$ cat src/rtl/alu_pkg.sv
// rtl/alu_pkg.sv - shared ALU types: arbiter FSM states and add/sub opcodes
package alu_pkg;

    typedef enum logic [1:0] {
        IDLE = 2'd0,
        EXEC = 2'd1,
        RESP = 2'd2
    } state_e;

    localparam logic OP_ADD = 1'b0;
    localparam logic OP_SUB = 1'b1;

endpackage

$ cat src/rtl/alu_share_arbiter_if.sv
// rtl/alu_share_arbiter_if.sv - request/response handshake bundle for the shared ALU
interface alu_share_arbiter_if #(
    parameter int WIDTH = 8
);
    logic             req0_valid;
    logic             req0_ready;
    logic [WIDTH-1:0] req0_a;
    logic [WIDTH-1:0] req0_b;
    logic             req0_sub;
    logic             req1_valid;
    logic             req1_ready;
    logic [WIDTH-1:0] req1_a;
    logic [WIDTH-1:0] req1_b;
    logic             req1_sub;
    logic             rsp0_valid;
    logic             rsp0_ready;
    logic             rsp1_valid;
    logic             rsp1_ready;
    logic [WIDTH-1:0] rsp_result;
    logic             rsp_overflow;
    logic [1:0]       ovf_sticky;
    logic [1:0]       ovf_clear;

    modport master (
        output req0_valid, req0_a, req0_b, req0_sub,
        output req1_valid, req1_a, req1_b, req1_sub,
        output rsp0_ready, rsp1_ready, ovf_clear,
        input  req0_ready, req1_ready, rsp0_valid, rsp1_valid,
        input  rsp_result, rsp_overflow, ovf_sticky
    );

    modport slave (
        input  req0_valid, req0_a, req0_b, req0_sub,
        input  req1_valid, req1_a, req1_b, req1_sub,
        input  rsp0_ready, rsp1_ready, ovf_clear,
        output req0_ready, req1_ready, rsp0_valid, rsp1_valid,
        output rsp_result, rsp_overflow, ovf_sticky
    );

endinterface

$ cat src/rtl/add_sub_ovf.sv
// rtl/add_sub_ovf.sv - combinational two's-complement add/sub with signed overflow
module add_sub_ovf
    import alu_pkg::*;
#(
    parameter int WIDTH = 8
) (
    input  logic [WIDTH-1:0] a,
    input  logic [WIDTH-1:0] b,
    input  logic             sub,
    output logic [WIDTH-1:0] sum,
    output logic             ovf
);

    logic [WIDTH-1:0] b_eff;
    logic [WIDTH-1:0] cin;

    always_comb begin
        b_eff = (sub == OP_SUB) ? ~b : b;
        cin   = {{(WIDTH-1){1'b0}}, sub};
        sum   = a + b_eff + cin;
        // Overflow: operands agree in sign but the result does not.
        ovf   = (a[WIDTH-1] == b_eff[WIDTH-1]) && (sum[WIDTH-1] != a[WIDTH-1]);
    end

endmodule

$ cat src/rtl/alu_share_arbiter.sv
// rtl/alu_share_arbiter.sv - round-robin sharing of one add/sub unit between two requesters
module alu_share_arbiter
    import alu_pkg::*;
#(
    parameter int WIDTH = 8
) (
    input  logic               clk,
    input  logic               rst_n,
    alu_share_arbiter_if.slave bus
);

    state_e           state_q, state_d;
    logic             last_grant_q, last_grant_d;
    logic             owner_q, owner_d;
    logic [WIDTH-1:0] a_q, a_d;
    logic [WIDTH-1:0] b_q, b_d;
    logic             sub_q, sub_d;
    logic [WIDTH-1:0] result_q, result_d;
    logic             ovf_q, ovf_d;
    logic [1:0]       sticky_q, sticky_d;

    logic             grant;
    logic             any_valid;
    logic [1:0]       ready;
    logic [1:0]       set_mask;
    logic             rsp_ready_sel;
    logic [WIDTH-1:0] sum;
    logic             sum_ovf;

    add_sub_ovf #(.WIDTH(WIDTH)) u_add_sub_ovf (
        .a   (a_q),
        .b   (b_q),
        .sub (sub_q),
        .sum (sum),
        .ovf (sum_ovf)
    );

    always_comb begin
        state_d       = state_q;
        last_grant_d  = last_grant_q;
        owner_d       = owner_q;
        a_d           = a_q;
        b_d           = b_q;
        sub_d         = sub_q;
        result_d      = result_q;
        ovf_d         = ovf_q;
        ready         = 2'b00;
        set_mask      = 2'b00;
        any_valid     = bus.req0_valid || bus.req1_valid;
        // On a tie the requester that did not win last time goes next.
        grant         = (bus.req0_valid && bus.req1_valid) ? ~last_grant_q : ~bus.req0_valid;
        rsp_ready_sel = owner_q ? bus.rsp1_ready : bus.rsp0_ready;

        case (state_q)
            IDLE: begin
                if (any_valid && rst_n) begin
                    ready[grant] = 1'b1;
                    owner_d      = grant;
                    last_grant_d = grant;
                    a_d          = grant ? bus.req1_a   : bus.req0_a;
                    b_d          = grant ? bus.req1_b   : bus.req0_b;
                    sub_d        = grant ? bus.req1_sub : bus.req0_sub;
                    state_d      = EXEC;
                end
            end
            EXEC: begin
                result_d          = sum;
                ovf_d             = sum_ovf;
                set_mask[owner_q] = sum_ovf;
                state_d           = RESP;
            end
            RESP: begin
                if (rsp_ready_sel) begin
                    state_d = IDLE;
                end
            end
            default: state_d = IDLE;
        endcase

        // Set beats clear when both land on the same bit in one cycle.
        sticky_d = (sticky_q & ~bus.ovf_clear) | set_mask;
    end

    always_ff @(posedge clk or negedge rst_n) begin
        if (!rst_n) begin
            state_q      <= IDLE;
            last_grant_q <= 1'b1;
            owner_q      <= 1'b0;
            a_q          <= '0;
            b_q          <= '0;
            sub_q        <= 1'b0;
            result_q     <= '0;
            ovf_q        <= 1'b0;
            sticky_q     <= 2'b00;
        end else begin
            state_q      <= state_d;
            last_grant_q <= last_grant_d;
            owner_q      <= owner_d;
            a_q          <= a_d;
            b_q          <= b_d;
            sub_q        <= sub_d;
            result_q     <= result_d;
            ovf_q        <= ovf_d;
            sticky_q     <= sticky_d;
        end
    end

    assign bus.req0_ready   = ready[0];
    assign bus.req1_ready   = ready[1];
    assign bus.rsp0_valid   = (state_q == RESP) && !owner_q;
    assign bus.rsp1_valid   = (state_q == RESP) &&  owner_q;
    assign bus.rsp_result   = result_q;
    assign bus.rsp_overflow = ovf_q;
    assign bus.ovf_sticky   = sticky_q;

endmodule

$ cat src/flat_wrapper.sv
// flat-port wrapper written by rule: the top's interface ports become plain ports
module alu_share_arbiter_flat import alu_pkg::*;
#(
    parameter int WIDTH = 8
)
  (clk, rst_n, bus_req0_valid, bus_req0_a, bus_req0_b, bus_req0_sub, bus_req1_valid, bus_req1_a, bus_req1_b, bus_req1_sub, bus_rsp0_ready, bus_rsp1_ready, bus_ovf_clear, bus_req0_ready, bus_req1_ready, bus_rsp0_valid, bus_rsp1_valid, bus_rsp_result, bus_rsp_overflow, bus_ovf_sticky);
  alu_share_arbiter_if #(.WIDTH(WIDTH)) bus_i ();
  input  logic clk;
  input  logic rst_n;
  input wire logic [$bits(bus_i.req0_valid)-1:0] bus_req0_valid;
  input wire logic [$bits(bus_i.req0_a)-1:0] bus_req0_a;
  input wire logic [$bits(bus_i.req0_b)-1:0] bus_req0_b;
  input wire logic [$bits(bus_i.req0_sub)-1:0] bus_req0_sub;
  input wire logic [$bits(bus_i.req1_valid)-1:0] bus_req1_valid;
  input wire logic [$bits(bus_i.req1_a)-1:0] bus_req1_a;
  input wire logic [$bits(bus_i.req1_b)-1:0] bus_req1_b;
  input wire logic [$bits(bus_i.req1_sub)-1:0] bus_req1_sub;
  input wire logic [$bits(bus_i.rsp0_ready)-1:0] bus_rsp0_ready;
  input wire logic [$bits(bus_i.rsp1_ready)-1:0] bus_rsp1_ready;
  input wire logic [$bits(bus_i.ovf_clear)-1:0] bus_ovf_clear;
  output wire logic [$bits(bus_i.req0_ready)-1:0] bus_req0_ready;
  output wire logic [$bits(bus_i.req1_ready)-1:0] bus_req1_ready;
  output wire logic [$bits(bus_i.rsp0_valid)-1:0] bus_rsp0_valid;
  output wire logic [$bits(bus_i.rsp1_valid)-1:0] bus_rsp1_valid;
  output wire logic [$bits(bus_i.rsp_result)-1:0] bus_rsp_result;
  output wire logic [$bits(bus_i.rsp_overflow)-1:0] bus_rsp_overflow;
  output wire logic [$bits(bus_i.ovf_sticky)-1:0] bus_ovf_sticky;
  assign bus_i.req0_valid = bus_req0_valid;
  assign bus_i.req0_a = bus_req0_a;
  assign bus_i.req0_b = bus_req0_b;
  assign bus_i.req0_sub = bus_req0_sub;
  assign bus_i.req1_valid = bus_req1_valid;
  assign bus_i.req1_a = bus_req1_a;
  assign bus_i.req1_b = bus_req1_b;
  assign bus_i.req1_sub = bus_req1_sub;
  assign bus_i.rsp0_ready = bus_rsp0_ready;
  assign bus_i.rsp1_ready = bus_rsp1_ready;
  assign bus_i.ovf_clear = bus_ovf_clear;
  assign bus_req0_ready = bus_i.req0_ready;
  assign bus_req1_ready = bus_i.req1_ready;
  assign bus_rsp0_valid = bus_i.rsp0_valid;
  assign bus_rsp1_valid = bus_i.rsp1_valid;
  assign bus_rsp_result = bus_i.rsp_result;
  assign bus_rsp_overflow = bus_i.rsp_overflow;
  assign bus_ovf_sticky = bus_i.ovf_sticky;
  alu_share_arbiter #(.WIDTH(WIDTH)) u_core (.clk(clk), .rst_n(rst_n), .bus(bus_i));
endmodule
$ cat config.mk
export PLATFORM = asap7
export DESIGN_NAME = alu_share_arbiter_flat
export DESIGN_NICKNAME = d
export VERILOG_FILES = /design/src/rtl/alu_pkg.sv /design/src/rtl/alu_share_arbiter_if.sv /design/src/rtl/add_sub_ovf.sv /design/src/rtl/alu_share_arbiter.sv /design/src/flat_wrapper.sv
export SDC_FILE = /design/constraint.sdc
export NUM_CORES = 1
export LEC_CHECK = 0
export CAP_MARGIN = 5
export CORE_AREA = 1 1 8.5 8.7
export CORNER = BC
export DETAILED_ROUTE_END_ITERATION = 7
export DIE_AREA = 0 0 9.5 9.7
export DONT_BUFFER_PORTS = 1
export PLACE_DENSITY_LB_ADDON = 0.3
export SYNTH_ARGS = -nofsm -noshare
export SYNTH_HDL_FRONTEND = slang
export SYNTH_SLANG_ARGS = --single-unit
$ cat constraint.sdc
# times in ps, capacitances in fF
create_clock -name clk -period 350 [get_ports clk]
set_clock_uncertainty 15 [all_clocks]
set_input_delay 52.5 -clock clk [delete_from_list [all_inputs] [get_ports clk]]
set_output_delay 52.5 -clock clk [all_outputs]
set_load 3 [all_outputs]
Yosys cells after proc, flatten, opt, wreduce, memory -nomap -nowiden

Index checks and enable logic that the tools add are counted.

Bits in registers: 32

Reductions and logical operators: 12
Equality and inequality tests: 6
Bitwise gates (word level): 7
$lt $le $gt $ge: 4
Add/subtract/negate cells: 2
Multiplexer cells: 16

Operators by type and width:

| operator             | count |
|---|---|
| $mux W8              | 3 |
| $mux W2              | 5 |
| $add A8 B1 Y8        | 1 |
| $add A8 B8 Y8        | 1 |
| $not A8 Y8           | 1 |
| $logic_and A1 B1 Y1  | 7 |
| $pmux W2 S3          | 1 |
| $mux W1              | 5 |
| $and A2 B2 Y2        | 2 |
| $lt A1 B2 Y1 const B | 2 |
| $ne A2 B1 Y1 const B | 2 |
| $reduce_and A2 Y1    | 2 |
| $demux W1 S1         | 2 |
| $eq A2 B1 Y1 const B | 1 |
| $eq A2 B2 Y1 const B | 1 |
| $ge A1 B1 Y1 const B | 2 |
| $logic_not A2 Y1     | 1 |
| $not A1 Y1           | 2 |
| $not A2 Y2           | 1 |
| $or A2 B2 Y2         | 1 |
| $eq A1 B1 Y1         | 1 |
| $logic_not A1 Y1     | 1 |
| $logic_or A1 B1 Y1   | 1 |
| $ne A1 B1 Y1         | 1 |

Longest topological paths before layout

Gate-level depths: netlist of run 1.

Word-level depth: 9
Gate-level depth with buffers: 11
Depth with buffers taken out: 9

Hierarchy

From an unflattened synthesis of run 1, not the netlist that was laid out.

Cell total of the unflattened synthesis: 282
Area total of the unflattened synthesis: 38.243 µm²

Modules (own cells, without submodules):

| module            | cells each | times used | area each (µm²) | sequential area each (µm²) |
|---|---|---|---|---|
| alu_share_arbiter | 187        | 1          | 27.308          | 12.131 |
| add_sub_ovf       | 95         | 1          | 10.935          | 0.000 |

Worst setup path after synthesis of run 1

Ideal clock, no wire load.

Path type: register to register
Start point: register u_core.sub_q
End point: register u_core.result_q[6] (netlist: u_core.bus.rsp_result[6])
Buffers on the path: 2
Required time: 320.3 ps
Setup time: 14.7 ps
Stages on the path, launching flop included: 12
Setup slack: 86.8 ps
Period minus slack after synthesis: 263.2 ps
Data arrival time: 233.5 ps
Cell sequence: DFFASRHQNx1 BUFx6f BUFx12f NAND2x1 OA21x2 FAx1 OR2x2 MAJx2 AO22x1 OA211x2 XNOR2x1 AO21x1

Word-level cells in the longest chain between the ends: 3

Ends and longest elaborated chain:

| item                     | line                     | text |
|---|---|---|
| start: declaration       | alu_share_arbiter.sv:17  | `logic sub_q, sub_d;` |
| start signal: assignment | alu_share_arbiter.sv:101 | `sub_q <= sub_d;` |
| $mux W8                  | add_sub_ovf.sv:18        | `b_eff = (sub == OP_SUB) ? ~b : b;` |
| $add A8 B8 Y8            | add_sub_ovf.sv:20        | `sum = a + b_eff + cin;` |
| $add A8 B1 Y8 (*)        | add_sub_ovf.sv:20        |  |
| end signal: assignment   | alu_share_arbiter.sv:102 | `result_q <= result_d;` |
| end: declaration         | alu_share_arbiter.sv:18  | `logic [WIDTH-1:0] result_q, result_d;` |

Mark *: on every way between the ends. The rest lies on a longest branch, timed or not.
A chain may end at the register's enable or synchronous reset.

Worst setup path in the final report of run 1

Start point: register u_core.state_q[1]
End point: output port bus_req0_ready

Word-level cells in the longest chain between the ends: 2

Ends and longest elaborated chain:

| item                     | line                    | text |
|---|---|---|
| start: declaration       | alu_share_arbiter.sv:12 | `state_e state_q, state_d;` |
| start signal: assignment | alu_share_arbiter.sv:96 | `state_q <= state_d;` |
| $logic_not A2 Y1         | alu_share_arbiter.sv:54 | `case (state_q)` |
| $mux W2                  | alu_share_arbiter.sv:54 |  |
| end: declaration         | flat_wrapper.sv:21      | `output wire logic [$bits(bus_i.req0_ready)-1:0] bus_req0_ready;` |

Every way passes these cells.

==> impl_metrics.json, run 1 <==
{
  "outcome": "finished clean",
  "switchingPower_uw": 453,
  "start_util": 0.576,
  "ios": 57,
  "synth_comb_area_leader": "compound AO/OA/AOI/OAI gates",
  "hold_path_class": "primary input to flip-flop",
  "gr-total-overflow": 0,
  "grt_use_total": 0.0720,
  "wl_microns": 520,
  "cts_buffers": 5,
  "synthArstFlopShare": 1.00,
  "worstHoldStart": "bus_ovf_clear[0]",
  "drt-pass1-iter-count": 3,
  "fmax_mhz": 3570,
  "ys_top_cells_by_area": "DFFASRHQNx1, OA211x2, AOI21x1",
  "ys_seq_elements": 32,
  "p_comb_frac": 0.650,
  "rrSetupSlack_ps": 78,
  "min_to": "u_core.bus.ovf_sticky[0]",
  "rows": 28,
  "die_x_microns": 9.50,
  "finalCriticalPeriod_ps": 280,
  "drv_cap": 0,
  "synthToLayoutAreaGrowth_pct": 9.21,
  "min_path_cells": 2,
  "drc": 0,
  "fin_crit_sh": 0.799,
  "reg2regPathDepth": 8,
  "cts_tree": "built",
  "cts_resized": 0,
  "ir_worst_vdd_v": 0.00629,
  "grt_max_degree": 33,
  "rsz0062_at_grt": "no",
  "vias": 2097,
  "clk_latency_ps": 37,
  "ys_types": 27,
  "critPathKind": "flip-flop to output port",
  "vias_per_cell": 6.35,
  "synth_xor_area_frac": 0.106,
  "p_sw_frac": 0.389,
  "power_density_nw_per_um2": 32800,
  "die_h_microns": 9.70,
  "dieArea_sq_um": 92.2,
  "htree_levels": 2,
  "slew_headroom": 0.658,
  "p_clk_frac": 0.076,
  "synth.most_common_cell": "INVx1",
  "place.detailed.hpwl_microns": 433,
  "synth_warnings": 1,
  "antenna_cells": 0,
  "nets": 317,
  "synth.top_cell.area_share": 0.374,
  "postCtsHoldBufs": 1,
  "p_leak_nw": 18.2,
  "synthCells": 243,
  "synthTopCellsByCount": "INVx1, DFFASRHQNx1, OA211x2, NAND2x1, AOI21x1",
  "final_core_util": 0.629,
  "core_sq_um": 56.3,
  "synth_ff_type": "DFFASRHQNx1",
  "ys_seq_area_frac": 0.374,
  "grt_pass1_wl_microns": 861,
  "synth_largest_area_cell": "DFFASRHQNx1",
  "yosys.area_share.simple": 0.143,
  "netlist_area_sq_um": 32.5,
  "place_congestion": 0.530,
  "cts_root_buffer": "BUFx2",
  "r2r-start": "u_core.sub_q",
  "final_layout_size_suffix_gt1_frac": 0.292,
  "pwr-share-seq": 0.274,
  "clockBufferDepth": 2,
  "tightest_slew_ps": 109,
  "tns_ps": 0,
  "cp.required_ps": 283,
  "p_int_uw": 711,
  "postSynthAreaPerCell_sq_um": 0.134,
  "cts.sinks": 32,
  "setup_viol": 0,
  "yosys.area_share.adder": 0.0103,
  "dp_slack_ps": 81.3,
  "port_buffers": 0,
  "report.final.slew_viol_count": 0,
  "grt_pass1_vias": 2004,
  "clk_pin_slew_worst_paths_ps": 22,
  "crit_path_max_fanout": 20,
  "setup_ws_ps": 70.2,
  "final-hold-violation-count": 0,
  "worst_setup_path_end_kind": "output port",
  "routedWlPerCell_microns": 1.58,
  "reg2reg_to": "u_core.bus.ovf_sticky[1]",
  "cts_setup_buffers": 0,
  "setup.worst_path.start_class": "flip-flop",
  "ant_nets": 0,
  "synth_compound_area_frac": 0.267,
  "drt_iter0_markers": 62,
  "cp.arrival_ps": 212
}
-- registers in the layout (all words and copies together) (netlist names) --
name	flops
u_core.last_grant_q	1
u_core.b_q	8
u_core.bus.rsp_overflow	1
u_core.a_q	8
u_core.bus.rsp_result	8
u_core.bus.ovf_sticky	2
u_core.state_q	2
u_core.owner_q	1
u_core.sub_q	1
-- power groups by stage --
stage	sequential [mW]	combinational [mW]	clock, mW
finish	0.319	0.756	0.0883
floorplan	0.305	0.739	0
global route	0.326	0.790	0.0929
detailed placement	0.325	0.755	0
global placement	0.323	0.749	0
CTS	0.320	0.759	0.0894
-- kinds of logic after synthesis --
group           after synthesis
compound gates               76
buf+inv                      59
simple gates                 52
flops                        32
xor+xnor                     21
fa+ha+maj                     2
other cells                   1
-- critical path, cell delays in order (launching register included) --
cell and delay, ps:
DFFASRHQNx1 41, BUFx3 21, OA211x2 31, NAND2x1 10, BUFx3 33, NOR2x1 33
-- cell type report --
class                   count  area, sq um
multi-input cells         151         17.1
flip-flops and latches     32         12.1
fillers                   311         20.9
well taps                  56         1.63
clock buffers               7        0.714
tie cells                  32         1.40
inverters                  47         2.06
repair buffers              5        0.423
-- layer usage --
metal  vias up  routed length (microns)  part of all wire  track usage
M6           0                        0                 0            0
M3         124                      242              0.47        0.138
M2        1117                      187              0.36        0.149
M4          26                       60              0.12       0.0369
M5           0                       31             0.060       0.0319
M7           -                        0                 0            0
M1         830                        -                 -            -
-- worst max path at each step --
stage,start,end,slack (ps),cells after the start
finish,u_core.state_q[1],bus_req0_ready,70,5
global route,u_core.state_q[1],bus_req0_ready,59,5
CTS,u_core.state_q[1],bus_req0_ready,70,5
detailed placement,u_core.sub_q,u_core.bus.ovf_sticky[1],81,8
global placement,u_core.sub_q,u_core.bus.ovf_sticky[0],86,8
floorplan,u_core.sub_q,u_core.bus.rsp_result[6],87,11
-- placed cells by master, fill, tap and decap left out --
master / instances
AO21x1: 9
FAx1: 1
AO32x1: 1
OA211x2: 25
INVx1: 47
OR3x1: 9
DFFASRHQNx1: 32
AND3x1: 3
XNOR2x1: 4
BUFx2: 6
XOR2x2: 5
BUFx3: 4
NOR2x1: 1
XNOR2x2: 12
AND4x1: 3
AND2x2: 6
OR2x2: 5
OA21x2: 11
TIEHIx1: 32
AO221x1: 4
OA22x2: 3
AND5x1: 2
BUFx8: 2
AO22x1: 2
AOI21x1: 21
MAJx2: 1
NAND2x1: 23
-- stage by stage --
step                      hold slack, ps  cells  total power, mW  instance area [sq um]
after floorplan                     11.7    274             1.04                   33.8
after global placement              21.1    322             1.07                   34.7
after detailed placement            21.1    322             1.08                   34.7
after CTS                           6.87    330             1.17                   35.4
after global routing                4.66    330             1.21                   35.4
final                               6.89    330             1.16                   35.4
(Power assumes the default switching activity.)
==> inputs of run 2 (changes only) <==
--- a/config.mk
+++ b/config.mk
@@ -6,10 +6,10 @@
 export NUM_CORES = 1
 export LEC_CHECK = 0
 export CAP_MARGIN = 5
-export CORE_AREA = 1 1 8.5 8.7
+export CORE_AREA = 1 1 8.7 8.9
 export CORNER = BC
 export DETAILED_ROUTE_END_ITERATION = 7
-export DIE_AREA = 0 0 9.5 9.7
+export DIE_AREA = 0 0 9.7 9.9
 export DONT_BUFFER_PORTS = 1
 export PLACE_DENSITY_LB_ADDON = 0.3
 export SYNTH_ARGS = -nofsm -noshare
==> constraint.sdc (replaced) <==
# times in ps, capacitances in fF
create_clock -name clk -period 245 [get_ports clk]
set_clock_uncertainty 15 [all_clocks]
set_input_delay 36.75 -clock clk [delete_from_list [all_inputs] [get_ports clk]]
set_output_delay 36.75 -clock clk [all_outputs]
set_load 3 [all_outputs]
==> run 2 against run 1 <==
The run now ends with negative setup slack unresolved. Via count increased by 15%. Sequential cell count is the same. Clock power is 38% higher. Final area is 14% higher. Cell count rose by 19%. Critical path depth up 5. Count of clock-buffer cells in the layout did not move. Combinational power up 72%. Wire length is 12% higher. First-iteration DRC count is 21% lower. Die area grew 4.2%. Critical endpoint is now u_core.bus.rsp_result[6]. Largest power group unchanged.
==> impl_metrics.json, run 2 (synthesized netlist as in run 1, its figures left out) <==
{
  "outcome": "finished, violations left",
  "failed_checks": "negative setup slack",
  "tightest_slew_ps": 99.3,
  "cpPeakStageDelay_ps": 55,
  "vias": 2414,
  "crit_path_max_fanout": 3,
  "critPathKind": "flip-flop to flip-flop",
  "final_cell_mix": "BUFx2, INVx1, DFFASRHQNx1, TIEHIx1, OA211x2",
  "die_h_microns": 9.90,
  "final-hold-violation-count": 0,
  "setup_ws_ps": -10.8,
  "gr-total-overflow": 0,
  "ios": 57,
  "vias_per_cell": 6.16,
  "ant_nets": 0,
  "cp_cell_sequence": "BUFx6f, NAND2x2, OA21x2, FAx1, OR2x2, MAJx2, AO22x1, OA211x2, XNOR2x1, AO21x1",
  "drv_cap": 0,
  "drc": 0,
  "finalCriticalPeriod_ps": 256,
  "rows": 28,
  "port_buffers": 0,
  "final_layout_size_suffix_gt1_frac": 0.438,
  "grt_pass1_vias": 2223,
  "setup_viol": 4,
  "place.detailed.hpwl_microns": 438,
  "clk_pin_slew_worst_paths_ps": 22,
  "fin_hold_ws_ps": 2.88,
  "fin_crit_sh": 1.04,
  "antenna_cells": 0,
  "cp.required_ps": 256,
  "wl_microns": 580,
  "fmax_mhz": 3910,
  "p_leak_nw": 21.8,
  "finalNonFillerCells": 392,
  "nets": 378,
  "core_sq_um": 58.0,
  "power_mw": 1.87,
  "grt_use_total": 0.0753,
  "htree_levels": 2,
  "dieArea_sq_um": 96.0,
  "synthToLayoutAreaGrowth_pct": 25.0,
  "clockBufferDepth": 2,
  "final_core_util": 0.700,
  "hold_path_class": "primary input to flip-flop",
  "cp.arrival_ps": 267,
  "dp_cells": 339,
  "worst_setup_path_end_kind": "flip-flop",
  "tns_ps": -23.0,
  "clk_latency_ps": 38,
  "grt_max_degree": 34,
  "cts_root_buffer": "BUFx2",
  "critPathBufInv": 1,
  "slew_headroom": 0.690,
  "cts_buffers": 5,
  "cts.sinks": 32,
  "drt-pass1-iter-count": 4,
  "dp_slack_ps": -12.2,
  "routedWlPerCell_microns": 1.48,
  "cp_top_family": "compound AO/OA/AOI/OAI gates",
  "drt_iter0_markers": 49,
  "rsz0062_at_grt": "yes",
  "grt_pass1_wl_microns": 956,
  "final_common_cell": "BUFx2",
  "placed_cell_area_sq_um": 36.3,
  "start_util": 0.560,
  "die_x_microns": 9.70,
  "cts_tree": "built",
  "report.final.slew_viol_count": 0,
  "slowest_stage": "DFFASRHQNx1",
  "place_congestion": 0.568,
  "final_area_sq_um": 40.6,
  "setup.worst_path.start_class": "flip-flop",
  "ir_worst_vdd_v": 0.0105,
  "power_density_nw_per_um2": 46000
}
==> run 2: cell types whose count changed in the layout (fill, tap and decap cells not counted), moves of 3 or more <==
cell    delta
BUFx3     +19
BUFx6f     +3
BUFx2     +39
INVx1      -3
INVx2      +3
==> run 2: path summary, 6_finish.rpt <==
| check | start | endpoint | slack (ps) | depth (start not counted) |
|---|---|---|---|---|
| worst max-delay path | u_core.sub_q | u_core.bus.rsp_result[6] | -11 | 10 |
| max in group asynchronous | rst_n | u_core.last_grant_q | 161 | 2 |
| worst min-delay path | bus_ovf_clear[1] | u_core.bus.ovf_sticky[1] | 3 | 3 |
| min in group asynchronous | rst_n | u_core.owner_q | 10 | 2 |
| worst max register to register | u_core.sub_q | u_core.bus.rsp_result[6] | -11 | 10 |
| worst min register to register | u_core.last_grant_q | u_core.last_grant_q | 25 | 1 |
==> run 2: per-layer routing <==
| layer | GRT usage | routed length (microns) | up-vias |
|---|---|---|---|
| M5 | 0.0303 | 32 | 0 |
| M3 | 0.157 | 285 | 131 |
| M6 | 0 | 0 | 0 |
| M7 | 0 | 0 | - |
| M2 | 0.149 | 198 | 1298 |
| M4 | 0.0322 | 63 | 31 |
| M1 | - | - | 954 |
==> run 2: worst register-to-register path: stages (launching register included) <==
cell	delay, ps
DFFASRHQNx1	55
BUFx6f	21
NAND2x2	7
OA21x2	20
FAx1	19
OR2x2	21
MAJx2	20
AO22x1	18
OA211x2	27
XNOR2x1	9
AO21x1	14
==> run 2: cell type report <==
class,instances,area [sq um]
fillers,304,17.4
multi-input cells,151,17.2
flip-flops and latches,32,12.1
repair buffers,66,5.41
inverters,47,2.10
well taps,56,1.63
tie cells,32,1.40
clock buffers,7,0.612
clock inverters,1,0.0875
==> run 2: power breakdown <==
| part | internal (mW) | total, mW | switching [mW] |
|---|---|---|---|
| Sequential | 0.341 | 0.441 | 0.100 |
| Combinational | 0.765 | 1.30 | 0.538 |
| Clock | 0.0535 | 0.122 | 0.0685 |
==> run 2: what timing repair did <==
| item | 4_1_cts | 5_1_grt |
|---|---|---|
| hold endpoints to repair | 52 | 0 |
| setup endpoints to repair | 6 | 8 |
| gates cloned | 0 | 0 |
| pin swaps | 4 | 6 |
| setup buffers | 4 | 2 |
| gates resized for setup | 3 | 3 |
| hold buffers | 39 | 0 |
